==> config.mk <==
export PLATFORM = asap7
export DESIGN_NAME = simple_bus_initiator
export DESIGN_NICKNAME = d
export VERILOG_FILES = /design/src/rtl/simple_bus_pkg.sv /design/src/rtl/simple_bus_init_timer.sv /design/src/rtl/simple_bus_initiator.sv
export SDC_FILE = /design/constraint.sdc
export NUM_CORES = 1
export LEC_CHECK = 0
export BUFFER_PORTS_ARGS = -buffer_cell BUFx4_ASAP7_75t_R
export CAP_MARGIN = 15
export CORE_MARGIN = 1.2
export CORE_UTILIZATION = 40
export CORNER = TC
export CTS_CLUSTER_SIZE = 25
export DETAILED_ROUTE_END_ITERATION = 7
export PLACE_DENSITY = 0.67
export SKIP_LAST_GASP = 1
export SLEW_MARGIN = 5
export SYNTH_ARGS = -nofsm -noshare
export SYNTH_HDL_FRONTEND = slang
export SYNTH_HIERARCHICAL = 1
export SYNTH_MINIMUM_KEEP_SIZE = 0
export SYNTH_SLANG_ARGS = --single-unit
==> constraint.sdc <==
# times in ps, capacitances in fF
create_clock -name clk -period 520 [get_ports clk]
set_input_delay 26 -clock clk [delete_from_list [all_inputs] [get_ports clk]]
set_output_delay 26 -clock clk [all_outputs]
set_load 3 [all_outputs]
==> src/rtl/simple_bus_pkg.sv <==
// Shared types and default widths for the simple_bus initiator slice.
package simple_bus_pkg;

  localparam int ADDR_W = 8;
  localparam int DATA_W = 8;

  typedef enum logic [1:0] {
    MODE_READ  = 2'b00,
    MODE_WRITE = 2'b01
  } mode_t;

  typedef enum logic [2:0] {
    IDLE     = 3'd0,
    REQ      = 3'd1,
    START    = 3'd2,
    WAIT_RDY = 3'd3,
    RESP     = 3'd4
  } init_state_t;

endpackage

==> src/rtl/simple_bus_init_timer.sv <==
// Wait-cycle counter for the initiator; flags expiry on the TIMEOUT_CYCLES-th enabled cycle.
module simple_bus_init_timer #(
  parameter int TIMEOUT_CYCLES = 16
) (
  input  logic clk,
  input  logic rst,
  input  logic clear,
  input  logic enable,
  output logic expired
);

  localparam int CNT_W = $clog2(TIMEOUT_CYCLES + 1);

  logic [CNT_W-1:0] count_r;
  logic [CNT_W-1:0] count_nxt_s;

  assign count_nxt_s = count_r + CNT_W'(1);
  // The cycle whose increment would reach the limit is the terminal one.
  assign expired     = enable && (count_nxt_s == CNT_W'(TIMEOUT_CYCLES));

  // Count enabled cycles, saturating at the limit; clear restarts a wait window.
  always_ff @(posedge clk) begin
    if (rst) begin
      count_r <= {CNT_W{1'b0}};
    end else if (clear) begin
      count_r <= {CNT_W{1'b0}};
    end else if (enable && (count_r != CNT_W'(TIMEOUT_CYCLES))) begin
      count_r <= count_nxt_s;
    end else begin
      count_r <= count_r;
    end
  end

endmodule

==> src/rtl/simple_bus_initiator.sv <==
// CPU-side simple_bus master: one command at a time, req -> gnt -> start -> rdy, then response.
// Optional wait timeout enabled by defining SIMPLE_BUS_INIT_TIMEOUT_EN.
module simple_bus_initiator #(
  parameter int ADDR_W         = simple_bus_pkg::ADDR_W,
  parameter int DATA_W         = simple_bus_pkg::DATA_W,
  parameter int TIMEOUT_CYCLES = 16
) (
  input  logic              clk,
  input  logic              rst,
  input  logic              cmd_valid,
  output logic              cmd_ready,
  input  logic [1:0]        cmd_mode,
  input  logic [ADDR_W-1:0] cmd_addr,
  input  logic [DATA_W-1:0] cmd_wdata,
  output logic              rsp_valid,
  input  logic              rsp_ready,
  output logic [DATA_W-1:0] rsp_rdata,
  output logic              rsp_err,
  output logic              bus_req,
  input  logic              bus_gnt,
  output logic              bus_start,
  output logic [1:0]        bus_mode,
  output logic [ADDR_W-1:0] bus_addr,
  output logic [DATA_W-1:0] bus_wdata,
  output logic              bus_data_oe,
  input  logic [DATA_W-1:0] bus_rdata,
  input  logic              bus_rdy
);

  import simple_bus_pkg::*;

  localparam logic [2:0] S_IDLE     = 3'(IDLE);
  localparam logic [2:0] S_REQ      = 3'(REQ);
  localparam logic [2:0] S_START    = 3'(START);
  localparam logic [2:0] S_WAIT_RDY = 3'(WAIT_RDY);
  localparam logic [2:0] S_RESP     = 3'(RESP);

  logic [2:0]        state_r;
  logic              cmd_ready_r;
  logic              rsp_valid_r;
  logic [DATA_W-1:0] rsp_rdata_r;
  logic              rsp_err_r;
  logic              bus_req_r;
  logic              bus_start_r;
  logic [1:0]        bus_mode_r;
  logic [ADDR_W-1:0] bus_addr_r;
  logic [DATA_W-1:0] bus_wdata_r;
  logic              bus_data_oe_r;
  logic              cmd_fire_s;
  logic              expired_s;

  assign cmd_fire_s = cmd_valid && cmd_ready_r;

`ifdef SIMPLE_BUS_INIT_TIMEOUT_EN
  logic timer_clear_s;
  logic timer_enable_s;

  // Restart the window on entry to REQ (command accepted) and to WAIT_RDY (leaving START).
  assign timer_clear_s  = ((state_r == S_IDLE) && cmd_fire_s) || (state_r == S_START);
  assign timer_enable_s = (state_r == S_REQ) || (state_r == S_WAIT_RDY);

  simple_bus_init_timer #(
    .TIMEOUT_CYCLES (TIMEOUT_CYCLES)
  ) u_timer (
    .clk     (clk),
    .rst     (rst),
    .clear   (timer_clear_s),
    .enable  (timer_enable_s),
    .expired (expired_s)
  );
`else
  logic [31:0] unused_timeout_s;

  assign unused_timeout_s = 32'(TIMEOUT_CYCLES);
  assign expired_s        = 1'b0;
`endif

  // Transaction FSM; every output is a register updated alongside the state.
  always_ff @(posedge clk) begin
    if (rst) begin
      state_r       <= S_IDLE;
      cmd_ready_r   <= 1'b1;
      rsp_valid_r   <= 1'b0;
      rsp_rdata_r   <= {DATA_W{1'b0}};
      rsp_err_r     <= 1'b0;
      bus_req_r     <= 1'b0;
      bus_start_r   <= 1'b0;
      bus_mode_r    <= 2'b00;
      bus_addr_r    <= {ADDR_W{1'b0}};
      bus_wdata_r   <= {DATA_W{1'b0}};
      bus_data_oe_r <= 1'b0;
    end else begin
      bus_start_r <= 1'b0;
      case (state_r)
        S_IDLE: begin
          if (cmd_fire_s) begin
            bus_mode_r  <= cmd_mode;
            bus_addr_r  <= cmd_addr;
            bus_wdata_r <= cmd_wdata;
            bus_req_r   <= 1'b1;
            cmd_ready_r <= 1'b0;
            state_r     <= S_REQ;
          end else begin
            cmd_ready_r <= 1'b1;
          end
        end
        S_REQ: begin
          // Grant beats a simultaneous terminal count.
          if (bus_gnt) begin
            bus_start_r   <= 1'b1;
            bus_data_oe_r <= (bus_mode_r == MODE_WRITE);
            state_r       <= S_START;
          end else if (expired_s) begin
            bus_req_r   <= 1'b0;
            rsp_valid_r <= 1'b1;
            rsp_err_r   <= 1'b1;
            rsp_rdata_r <= {DATA_W{1'b0}};
            state_r     <= S_RESP;
          end else begin
            state_r <= S_REQ;
          end
        end
        S_START: begin
          state_r <= S_WAIT_RDY;
        end
        S_WAIT_RDY: begin
          if (bus_rdy) begin
            bus_req_r     <= 1'b0;
            bus_data_oe_r <= 1'b0;
            rsp_valid_r   <= 1'b1;
            rsp_err_r     <= 1'b0;
            rsp_rdata_r   <= (bus_mode_r == MODE_READ) ? bus_rdata : {DATA_W{1'b0}};
            state_r       <= S_RESP;
          end else if (expired_s) begin
            bus_req_r     <= 1'b0;
            bus_data_oe_r <= 1'b0;
            rsp_valid_r   <= 1'b1;
            rsp_err_r     <= 1'b1;
            rsp_rdata_r   <= {DATA_W{1'b0}};
            state_r       <= S_RESP;
          end else begin
            state_r <= S_WAIT_RDY;
          end
        end
        S_RESP: begin
          if (rsp_ready) begin
            rsp_valid_r <= 1'b0;
            rsp_err_r   <= 1'b0;
            cmd_ready_r <= 1'b1;
            state_r     <= S_IDLE;
          end else begin
            state_r <= S_RESP;
          end
        end
        default: begin
          state_r       <= S_IDLE;
          cmd_ready_r   <= 1'b1;
          rsp_valid_r   <= 1'b0;
          rsp_err_r     <= 1'b0;
          bus_req_r     <= 1'b0;
          bus_data_oe_r <= 1'b0;
        end
      endcase
    end
  end

  assign cmd_ready   = cmd_ready_r;
  assign rsp_valid   = rsp_valid_r;
  assign rsp_rdata   = rsp_rdata_r;
  assign rsp_err     = rsp_err_r;
  assign bus_req     = bus_req_r;
  assign bus_start   = bus_start_r;
  assign bus_mode    = bus_mode_r;
  assign bus_addr    = bus_addr_r;
  assign bus_wdata   = bus_wdata_r;
  assign bus_data_oe = bus_data_oe_r;

endmodule

==> metrics.yaml, run 1 <==
outcome: "completed"
timing.clock.skew_ps: 4.138
final_util_pct: 55.15
max-cap-violations: 0
drt_wl_total_um: 427
grt_pass1_wl_um: 695
area_added_between_synthesis_and_finish_pct: 33.51
clockBufferDepth: 2
ys_seq_area_share_pct: 44.50
detail_route.iter0.violations: 25
routed_wire_length_per_instance_um: 1.457
placement.io_buffers: 62
grt_max_degree: 33
worst_ir_drop_vdd_mv: 1.410
timing.critical_path.from_type: "flip-flop"
die_y_um: 9.862
setup_tns_ps: 0
detail-route-antenna-nets: 0
critical_path_fanouts_max: 23
ios: 64
clkSinkCount: 34
reg2reg_slack_ps: 172
firstDrtPassIters: 4
post_route_cells_drive_above_1_share_pct: 43.10
clkLatencyLatePin_ps: 52
cts.root.buffer_cell: "BUFx2_ASAP7_75t_R"
cts-hold-fix-buffers: 1
die_area_sq_um: 97.26
clkTransAtPathRegs_ps: 32
hold_path_startpoint: "rst"
setup_repair_after_global_routing_missed_its_margin: "no"
grt_overflow: 0
report.final.setup_viol: 0
mappedNetlistNets: 211
hold_path_class: "in -> reg"
worst_path_max_delay_cell: "OR4x1_ASAP7_75t_R"
routed_via_count: 1630
place_hpwl_um: 317.6
whs_ps: 3.944
hold_viol_final: 0
leakagePower_nw: 28.11
r2r.worst_path.cells: 5
post-cts-setup-buffers: 0
cts_bufs_inserted: 5
drv_slew: 0
fmaxAchievable_ghz: 2.873
regToRegEndpoint: "bus_req"
layout.cells.non_filler: 293
htreeDepth: 2
minimum_period_implied_by_the_final_worst_setup_slack_ps: 348.0
worstMarginPinSlew_ps: 191.4
cts_tree: "built"
synth.ff_latch_count: 34
timing.critical_path.arrival_ps: 386
core_region_area_sq_um: 53.93
gpl.final_weighted_congestion: 0.5117
post_synth_inst_count: 179
synthesis.area_sq_um: 22.28
timing.critical_path.to_type: "flip-flop"
placement_rows: 27
cts.repair.resized: 0
number_of_global_route_vias_before_repair: 1626
path_class: "reg -> reg"
die_x_um: 9.862
period_share_pct: 66.93
slew-limit-headroom_pct: 40.20
placed_cells_incl_taps: 282
post-route-drc-count: 0
cpPeakStageDelay_ps: 89
all_layer_global_routing_usage_pct: 5.520
critical_path.cell_chain: "INVx1 > OR4x1 > BUFx3 > NAND2x1 > AO32x1"
crit_path_start: "state_r[2]"
timing.critical_path.required_ps: 558
final_net_count: 270
filler_cell_count: 303
worstHoldEndpoint: "state_r[2]"
cellPowerDensity_nw_per_um2: 6442
route.detailed.vias_per_inst: 5.563
hold-path-cell-count: 3
synthDistinctLibCells: 22
diode_count: 0
synth_area_per_cell_sq_um: 0.1245
r2r_start: "state_r[2]"
yosysWarnings: 32
floorplan.initialDensity_pct: 41.31
[logic make-up after synthesis]
kind of cell           synth area share [%]
and+or+nand+nor                       21.66
DFF                                   44.50
AOI/OAI and AO/OA                     19.83
buffers and inverters                 13.81
other                                0.1963
[how the worst max path moves through the flow]
stage	slack [ps]	to
2_1_floorplan	266	rsp_rdata[6]
6_report	172	bus_req
3_5_place_dp	178	bus_req
4_1_cts	173	bus_req
3_3_place_gp	181	bus_req
5_1_grt	156	bus_req
[flip-flops by register name, indices dropped and copies added (netlist names)]
register,count
bus_wdata,8
bus_req,1
rsp_valid,1
bus_data_oe,1
bus_addr,8
cmd_ready,1
bus_start,1
bus_mode,2
state_r,3
rsp_rdata,8
[worst max-delay path, delay by kind of cell, from the launching register on]
kind	cells	cell delay [ps]
simple gates	2	112
buf+inv	2	99
compound gates	1	28
flops	1	88
[power breakdown]
group / switching [mW] / internal, mW
logic: 0.0232 / 0.0277
registers: 0.00728 / 0.0876
clock network: 0.0256 / 0.0202
total: 0.0560 / 0.136
[layer usage]
| layer | wire length, um | global-route usage (%) |
|---|---|---|
| M7 | 0 | 0 |
| M6 | 0 | 0 |
| M5 | 29 | 2.667 |
| M4 | 48 | 4.015 |
| M3 | 175 | 9.091 |
| M2 | 174 | 11.63 |
[stage by stage]
stage | setup WS [ps] | power [mW] | cell area, sq um
after global routing | 156.0 | 0.1981 | 29.74
after detailed placement | 177.8 | 0.1492 | 28.81
after floorplan | 266.4 | 0.1329 | 22.28
final | 172.0 | 0.1916 | 29.74
after CTS | 173.4 | 0.1924 | 29.60
after global placement | 181.2 | 0.1491 | 28.81
[cells in the final DEF (no fill, tap or decap), types with 8 or more instances in the layout]
cell type	count
BUFx2_ASAP7_75t_R	8
BUFx4_ASAP7_75t_R	62
INVx1_ASAP7_75t_R	37
AND4x1_ASAP7_75t_R	10
NOR2x1_ASAP7_75t_R	10
OA21x2_ASAP7_75t_R	9
DFFHQNx1_ASAP7_75t_R	34
AO21x1_ASAP7_75t_R	8
NAND2x1_ASAP7_75t_R	22
OA211x2_ASAP7_75t_R	18
[synthesized netlist by cell type (all sizes together)]
master	instances	area share, %
INV	37	7.3
DFFHQN	34	45
NAND2	23	9.3
OA211	18	9.4
BUF	14	6.5
AND4	10	4.6
NOR2	10	3.9
OA21	9	4.1
AO21	8	3.1
AND3	3	1.2
OAI21	3	1.6
AND5	2	1.0
AOI21	2	1.0
OR3	2	0.79
AO32	1	0.52
OR2	1	0.39
OR4	1	0.46
TIELO	1	0.20
[final cells by class]
| cell class | count | area, sq um | area share [%] |
|---|---|---|---|
| Tap cell | 54 | 1.575 | 5.294 |
| Timing Repair Buffer | 66 | 6.634 | 22.30 |
| Clock buffer | 8 | 0.7144 | 2.402 |
| Multi-Input combinational cell | 93 | 9.244 | 31.08 |
| Tie cell | 1 | 0.04374 | 0.1471 |
| Inverter | 37 | 1.618 | 5.441 |
| Sequential cell | 34 | 9.914 | 33.33 |
Power figures use the tool's default switching activity.
==> run 2: changes to the inputs <==
- PLACE_DENSITY: 0.67 -> 0.7
- clock period: 520 -> 310 ps (I/O delays scaled with it)
==> run 2 against run 1 <==
Fmax increased by 32%. Clock power grew 78%. Clock skew down 0.052 ps. Sequential share of layout area shrank 1.9 points. Core utilization grew 3.4 points. Die area unchanged. Sequential cell count unchanged. Critical path depth stayed put. Routed wire length up 2.1%. Worst setup slack worse by 130 ps. Combinational power increased by 77%. Global-route usage up 0.13 points. Critical path type unchanged. Largest cell class unchanged. Largest power group unchanged.
==> metrics.yaml, run 2 (same netlist as run 1, synthesis figures left out) <==
outcome: "completed"
minimum_period_implied_by_the_final_worst_setup_slack_ps: 263.1  # -84.93 ps
worst_ir_drop_vdd_mv: 2.464  # +75%
route.detailed.vias_per_inst: 5.358  # -3.7%
internal_power_mw: 0.2360  # +74%
diode_count: 0  # unchanged
die_x_um: 9.862  # unchanged
core_region_area_sq_um: 53.93  # unchanged
critical_path_fanouts_max: 38  # +65%
slew-limit-headroom_pct: 73.59  # +33 points
path_class: "reg -> reg"
drv_slew: 0  # unchanged
placement_rows: 27  # unchanged
report.final.setup_viol: 0  # unchanged
cts_tree: "built"
clkSinkCount: 34  # unchanged
clkTransAtPathRegs_ps: 33  # about the same
clockBufferDepth: 2  # unchanged
hold_path_startpoint: "bus_rdata[7]"
sw_frac_of_total_pct: 28.68  # -0.56 points
die_area_sq_um: 97.26  # unchanged
post-cts-setup-buffers: 0  # unchanged
timing.critical_path.required_ps: 349  # -209 ps
final_net_count: 293  # +8.5%
grt_pass1_wl_um: 715  # +2.9%
routed_wire_length_per_instance_um: 1.380  # -5.3%
finalInstanceArea_sq_um: 31.57  # +6.1%
grt_overflow: 0  # unchanged
leakagePower_nw: 30.26  # +7.7%
whs_ps: 4.865  # +0.9211 ps
gpl.final_weighted_congestion: 0.5167  # +0.98%
final_cell_mix: "62 x BUFx4_ASAP7_75t_R, 37 x INVx1_ASAP7_75t_R, 34 x DFFHQNx1_ASAP7_75t_R"
cts.root.buffer_cell: "BUFx2_ASAP7_75t_R"
power.net_switching_mw: 0.09494  # +69%
number_of_global_route_vias_before_repair: 1699  # +4.5%
r2r.worst_path.cells: 5  # unchanged
worstMarginPinSlew_ps: 84.52  # -106.8 ps
clockPowerShare_pct: 24.6  # +0.7 points
area_added_between_synthesis_and_finish_pct: 41.69
reg2reg_slack_ps: 47  # -125 ps
hold_path_class: "in -> reg"
fmaxAchievable_ghz: 3.801  # +32%
timing.critical_path.to_type: "flip-flop"
post-route-drc-count: 0  # unchanged
timing.clock.skew_ps: 4.086  # -0.05189 ps
r2r_start: "state_r[1]"
routed_via_count: 1693  # +3.9%
detail-route-antenna-nets: 0  # unchanged
totalPowerFinal_mw: 0.3310  # +73%
placement.io_buffers: 62  # unchanged
layout.cells.most_common: "BUFx4_ASAP7_75t_R"
firstDrtPassIters: 3  # -1
grt_max_degree: 39  # +18%
crit_path_start: "state_r[1]"
combPwrFrac_pct: 27.3  # +0.7 points
worstHoldEndpoint: "rsp_rdata[7]"
setup_tns_ps: 0  # unchanged
clkLatencyLatePin_ps: 51  # about the same
place_hpwl_um: 312.9  # -1.5%
regToRegEndpoint: "bus_addr[2]"
post_route_cells_drive_above_1_share_pct: 48.09  # +5.0 points
max-cap-violations: 0  # unchanged
detail_route.iter0.violations: 40  # +60%
floorplan.initialDensity_pct: 41.31  # unchanged
detailed_place.area_sq_um: 29.13  # +1.1%
drt_wl_total_um: 436  # +2.1%
hold-path-cell-count: 3  # unchanged
pwr-share-seq_pct: 48.1  # -1.4 points
die_y_um: 9.862  # unchanged
timing.critical_path.from_type: "flip-flop"
cts_bufs_inserted: 5  # unchanged
all_layer_global_routing_usage_pct: 5.652  # +0.13 points
period_share_pct: 84.87  # +18 points
cellPowerDensity_nw_per_um2: 10490  # +63%
ios: 64  # unchanged
final_util_pct: 58.53  # +3.4 points
htreeDepth: 2  # unchanged
hold_viol_final: 0  # unchanged
timing.critical_path.arrival_ps: 302  # -84 ps
setup_repair_after_global_routing_missed_its_margin: "no"
==> run 2: changes by cell type in the layout (fill, tap and decap cells not counted) <==
cell                before  now
BUFx6f_ASAP7_75t_R       0    1
BUFx4f_ASAP7_75t_R       3    1
BUFx10_ASAP7_75t_R       0    1
BUFx2_ASAP7_75t_R        8   29
BUFx3_ASAP7_75t_R        1    3
==> run 2: stage by stage <==
step | instances | worst slack, ps
after global placement | 285 | 50.87
final | 316 | 46.90
after global routing | 316 | 38.72
after CTS | 316 | 49.49
after detailed placement | 285 | 49.26
after floorplan | 179 | 56.41
==> run 2: power by group through the flow <==
stage,clock network [mW],logic [mW],registers (mW)
2_1_floorplan,0,0.0625,0.160
3_3_place_gp,0,0.0857,0.165
3_5_place_dp,0,0.0861,0.165
4_1_cts,0.0827,0.0911,0.159
5_1_grt,0.0864,0.0951,0.160
6_report,0.0815,0.0903,0.159
==> run 2: final cells by class <==
| class | count | area, sq um |
|---|---|---|
| tie | 1 | 0.04374 |
| fill | 287 | 22.37 |
| sequential | 34 | 9.914 |
| timing repair buffer | 89 | 8.413 |
| clock buffer | 8 | 0.7582 |
| tap | 54 | 1.575 |
| inverter | 37 | 1.618 |
| multi-input combinational | 93 | 9.244 |
==> run 2: per-layer routing <==
layer / global-route usage (%) / vias up / routed length, um
M2: 11.57 / 826 / 181
M7: 0 / - / 0
M3: 10.26 / 91 / 185
M4: 3.187 / 35 / 39
M1: - / 741 / -
M6: 0 / 0 / 0
M5: 2.796 / 0 / 30
==> run 2: what timing repair did <==
action	in CTS	in global routing
gates resized for setup	0	0
endpoints found under the hold margin	23	0
hold buffers	23	0
==> run 2: how the worst max path moves through the flow <==
stage / to / cells after the start
global route: bus_addr[2] / 5
finish: bus_addr[2] / 5
detailed placement: bus_req / 5
floorplan: rsp_rdata[6] / 6
CTS: bus_req / 5
global placement: bus_req / 5
==> run 2: worst max-delay path: stages (launching register included) <==
cell,delay [ps]
DFFHQNx1_ASAP7_75t_R,90
NAND2x2_ASAP7_75t_R,28
OR4x1_ASAP7_75t_R,45
BUFx6f_ASAP7_75t_R,36
NAND2x1_ASAP7_75t_R,18
OA211x2_ASAP7_75t_R,28
==> run 3: changes to the inputs <==
- PLACE_DENSITY: 0.7 -> 0.67
- clock period: 310 -> 260 ps (I/O delays scaled with it)
==> run 3 against run 2 <==
Combinational power rose by 30%. Via count up 0.95%. Core utilization is 0.46 points higher. Sequential cell count did not move. Highest routed layer unchanged. Largest cell class unchanged. Sequential power increased by 16%. Count of clock-buffer cells in the layout down 2. Largest power group unchanged.
==> metrics.yaml, run 3 (same netlist as run 1, synthesis figures left out) <==
outcome: "completed"
finalInstanceArea_sq_um: 31.81  # +0.79%
regToRegEndpoint: "rsp_rdata[0]"
leakagePower_nw: 30.80  # +1.8%
die_area_sq_um: 97.26  # unchanged
detail_route.iter0.violations: 17  # -57%
cpPeakStageDelay_ps: 66  # -25 ps
floorplan.initialDensity_pct: 41.31  # unchanged
layout.cells.non_filler: 320  # +1.3%
r2r_start: "state_r[1]"
placement_rows: 27  # unchanged
cts_tree: "built"
timing.critical_path.required_ps: 299  # -50 ps
path_delay_family: "buffers and inverters"
number_of_global_route_vias_before_repair: 1746  # +2.8%
reg2reg_slack_ps: 16  # -30 ps
hold_path_class: "in -> reg"
grt_pass1_wl_um: 748  # +4.6%
period_share_pct: 93.67  # +8.8 points
critical_path_buf_inv_count: 3  # +2
hold_viol_final: 0  # unchanged
die_y_um: 9.862  # unchanged
detailed_place.area_sq_um: 29.66  # +1.8%
place_hpwl_um: 320.8  # +2.5%
core_region_area_sq_um: 53.93  # unchanged
ios: 64  # unchanged
worst_ir_drop_vdd_mv: 2.354  # -4.5%
post-cts-setup-buffers: 0  # unchanged
clkLatencyLatePin_ps: 50  # about the same
hold-path-cell-count: 3  # unchanged
timing.critical_path.from_type: "flip-flop"
setup_tns_ps: 0  # unchanged
critical_path_fanouts_max: 17  # -55%
routed_wire_length_per_instance_um: 1.375  # -0.34%
route.detailed.vias_per_inst: 5.341  # -0.32%
dr_wl_m4_um: 43  # +10%
max-cap-violations: 0  # unchanged
worst_path_max_delay_cell: "DFFHQNx1_ASAP7_75t_R"
drv_slew: 0  # unchanged
routed_via_count: 1709  # +0.95%
final_cell_mix: "62 x BUFx4_ASAP7_75t_R, 37 x INVx1_ASAP7_75t_R, 34 x DFFHQNx1_ASAP7_75t_R"
final_net_count: 299  # +2.0%
clkTransAtPathRegs_ps: 30  # -3 ps
gpl.final_weighted_congestion: 0.5235  # +1.3%
m3WireLength_um: 187  # +1.1%
layout_setup_ws_ps: 16.45  # -30.45 ps
cts.root.buffer_cell: "BUFx2_ASAP7_75t_R"
all_layer_global_routing_usage_pct: 5.927  # +0.28 points
cellPowerDensity_nw_per_um2: 11820  # +13%
seqCellArea_sq_um: 9.914  # unchanged
post-route-drc-count: 0  # unchanged
critical_path.cell_chain: "BUFx3 > INVx1 > AND4x1 > BUFx6f > AND4x1 > OA21x2"
post_route_cells_drive_above_1_share_pct: 48.87  # +0.78 points
totalPowerFinal_mw: 0.3761  # +14%
detail-route-antenna-nets: 0  # unchanged
diode_count: 0  # unchanged
placed_cells_incl_taps: 291  # +2.1%
clkSinkCount: 34  # unchanged
htreeDepth: 2  # unchanged
clockBufferDepth: 2  # unchanged
cts-hold-fix-buffers: 23  # unchanged
report.final.setup_viol: 0  # unchanged
hold_path_startpoint: "bus_rdata[4]"
multi_input_comb_area_sq_um: 9.244  # unchanged
cts_bufs_inserted: 5  # unchanged
filler_cell_count: 292  # +1.7%
wl_m2_um: 174  # -3.9%
setup_repair_after_global_routing_missed_its_margin: "no"
place_ws_ps: 18.05  # -31.21 ps
fmaxAchievable_ghz: 4.106  # +8.0%
drt_wl_total_um: 440  # +0.92%
die_x_um: 9.862  # unchanged
timing.critical_path.to_type: "flip-flop"
timing.clock.skew_ps: 3.533  # -0.5536 ps
area_added_between_synthesis_and_finish_pct: 42.80
r2r.worst_path.cells: 6  # +1
worstHoldEndpoint: "rsp_rdata[4]"
slew-limit-headroom_pct: 79.71  # +6.1 points
timing.critical_path.arrival_ps: 283  # -19 ps
worstMarginPinSlew_ps: 64.93  # -19.59 ps
firstDrtPassIters: 2  # -1
placement.io_buffers: 62  # unchanged
layout.cells.most_common: "BUFx4_ASAP7_75t_R"
path_class: "reg -> reg"
minimum_period_implied_by_the_final_worst_setup_slack_ps: 243.6  # -19.55 ps
cts.repair.resized: 0  # unchanged
grt_max_degree: 32  # -18%
crit_top_cell: "AND4x1_ASAP7_75t_R"
grt_overflow: 0  # unchanged
## run 3: cell count changes in the layout (fill, tap and decap cells not counted)
| cell | previous run | this run |
|---|---|---|
| BUFx10_ASAP7_75t_R | 1 | 0 |
| BUFx2_ASAP7_75t_R | 29 | 28 |
| BUFx3_ASAP7_75t_R | 3 | 9 |
## run 3: worst min-delay path: cells and delay by family
kind | cells | cell delay (ps)
simple gates | 1 | 16
buf+inv | 1 | 22
compound gates | 1 | 22
## run 3: where the power goes
part           switching (mW)  internal, mW
sequential            0.00991         0.175
clock                  0.0476        0.0267
combinational          0.0534        0.0632
total                   0.111         0.265
## run 3: layout make-up
class / instances / share of cell area [%]
Clock buffer: 6 / 1.512
Timing Repair Buffer: 95 / 28.09
Tie cell: 1 / 0.1375
Inverter: 37 / 5.087
Sequential cell: 34 / 31.16
Tap cell: 54 / 4.950
Multi-Input combinational cell: 93 / 29.06
## run 3: worst max path at each step
stage	slack, ps	depth (start not counted)	end	startpoint
2_1_floorplan	6	6	rsp_rdata[6]	state_r[0]
3_3_place_gp	20	6	rsp_rdata[4]	state_r[1]
3_5_place_dp	18	6	rsp_rdata[0]	state_r[1]
4_1_cts	18	6	rsp_rdata[1]	state_r[1]
5_1_grt	9	6	rsp_rdata[1]	state_r[1]
6_report	16	6	rsp_rdata[0]	state_r[1]
## run 3: per-layer routing
metal	global-route usage, %	vias up	share of wire, %
M5	3.355	0	7.7
M6	0	0	0
M3	10.29	102	43
M1	-	751	-
M4	3.394	36	9.8
M2	12.31	820	40
M7	0	-	0
## run 3: metrics by stage
| step | util (%) | hold slack, ps |
|---|---|---|
| floorplan | - | 7.709 |
| global placement | 54.99 | 36.28 |
| detailed placement | 54.99 | 36.23 |
| CTS | 58.99 | 2.153 |
| global route | 58.99 | 0.05694 |
| finish | 58.99 | 3.927 |
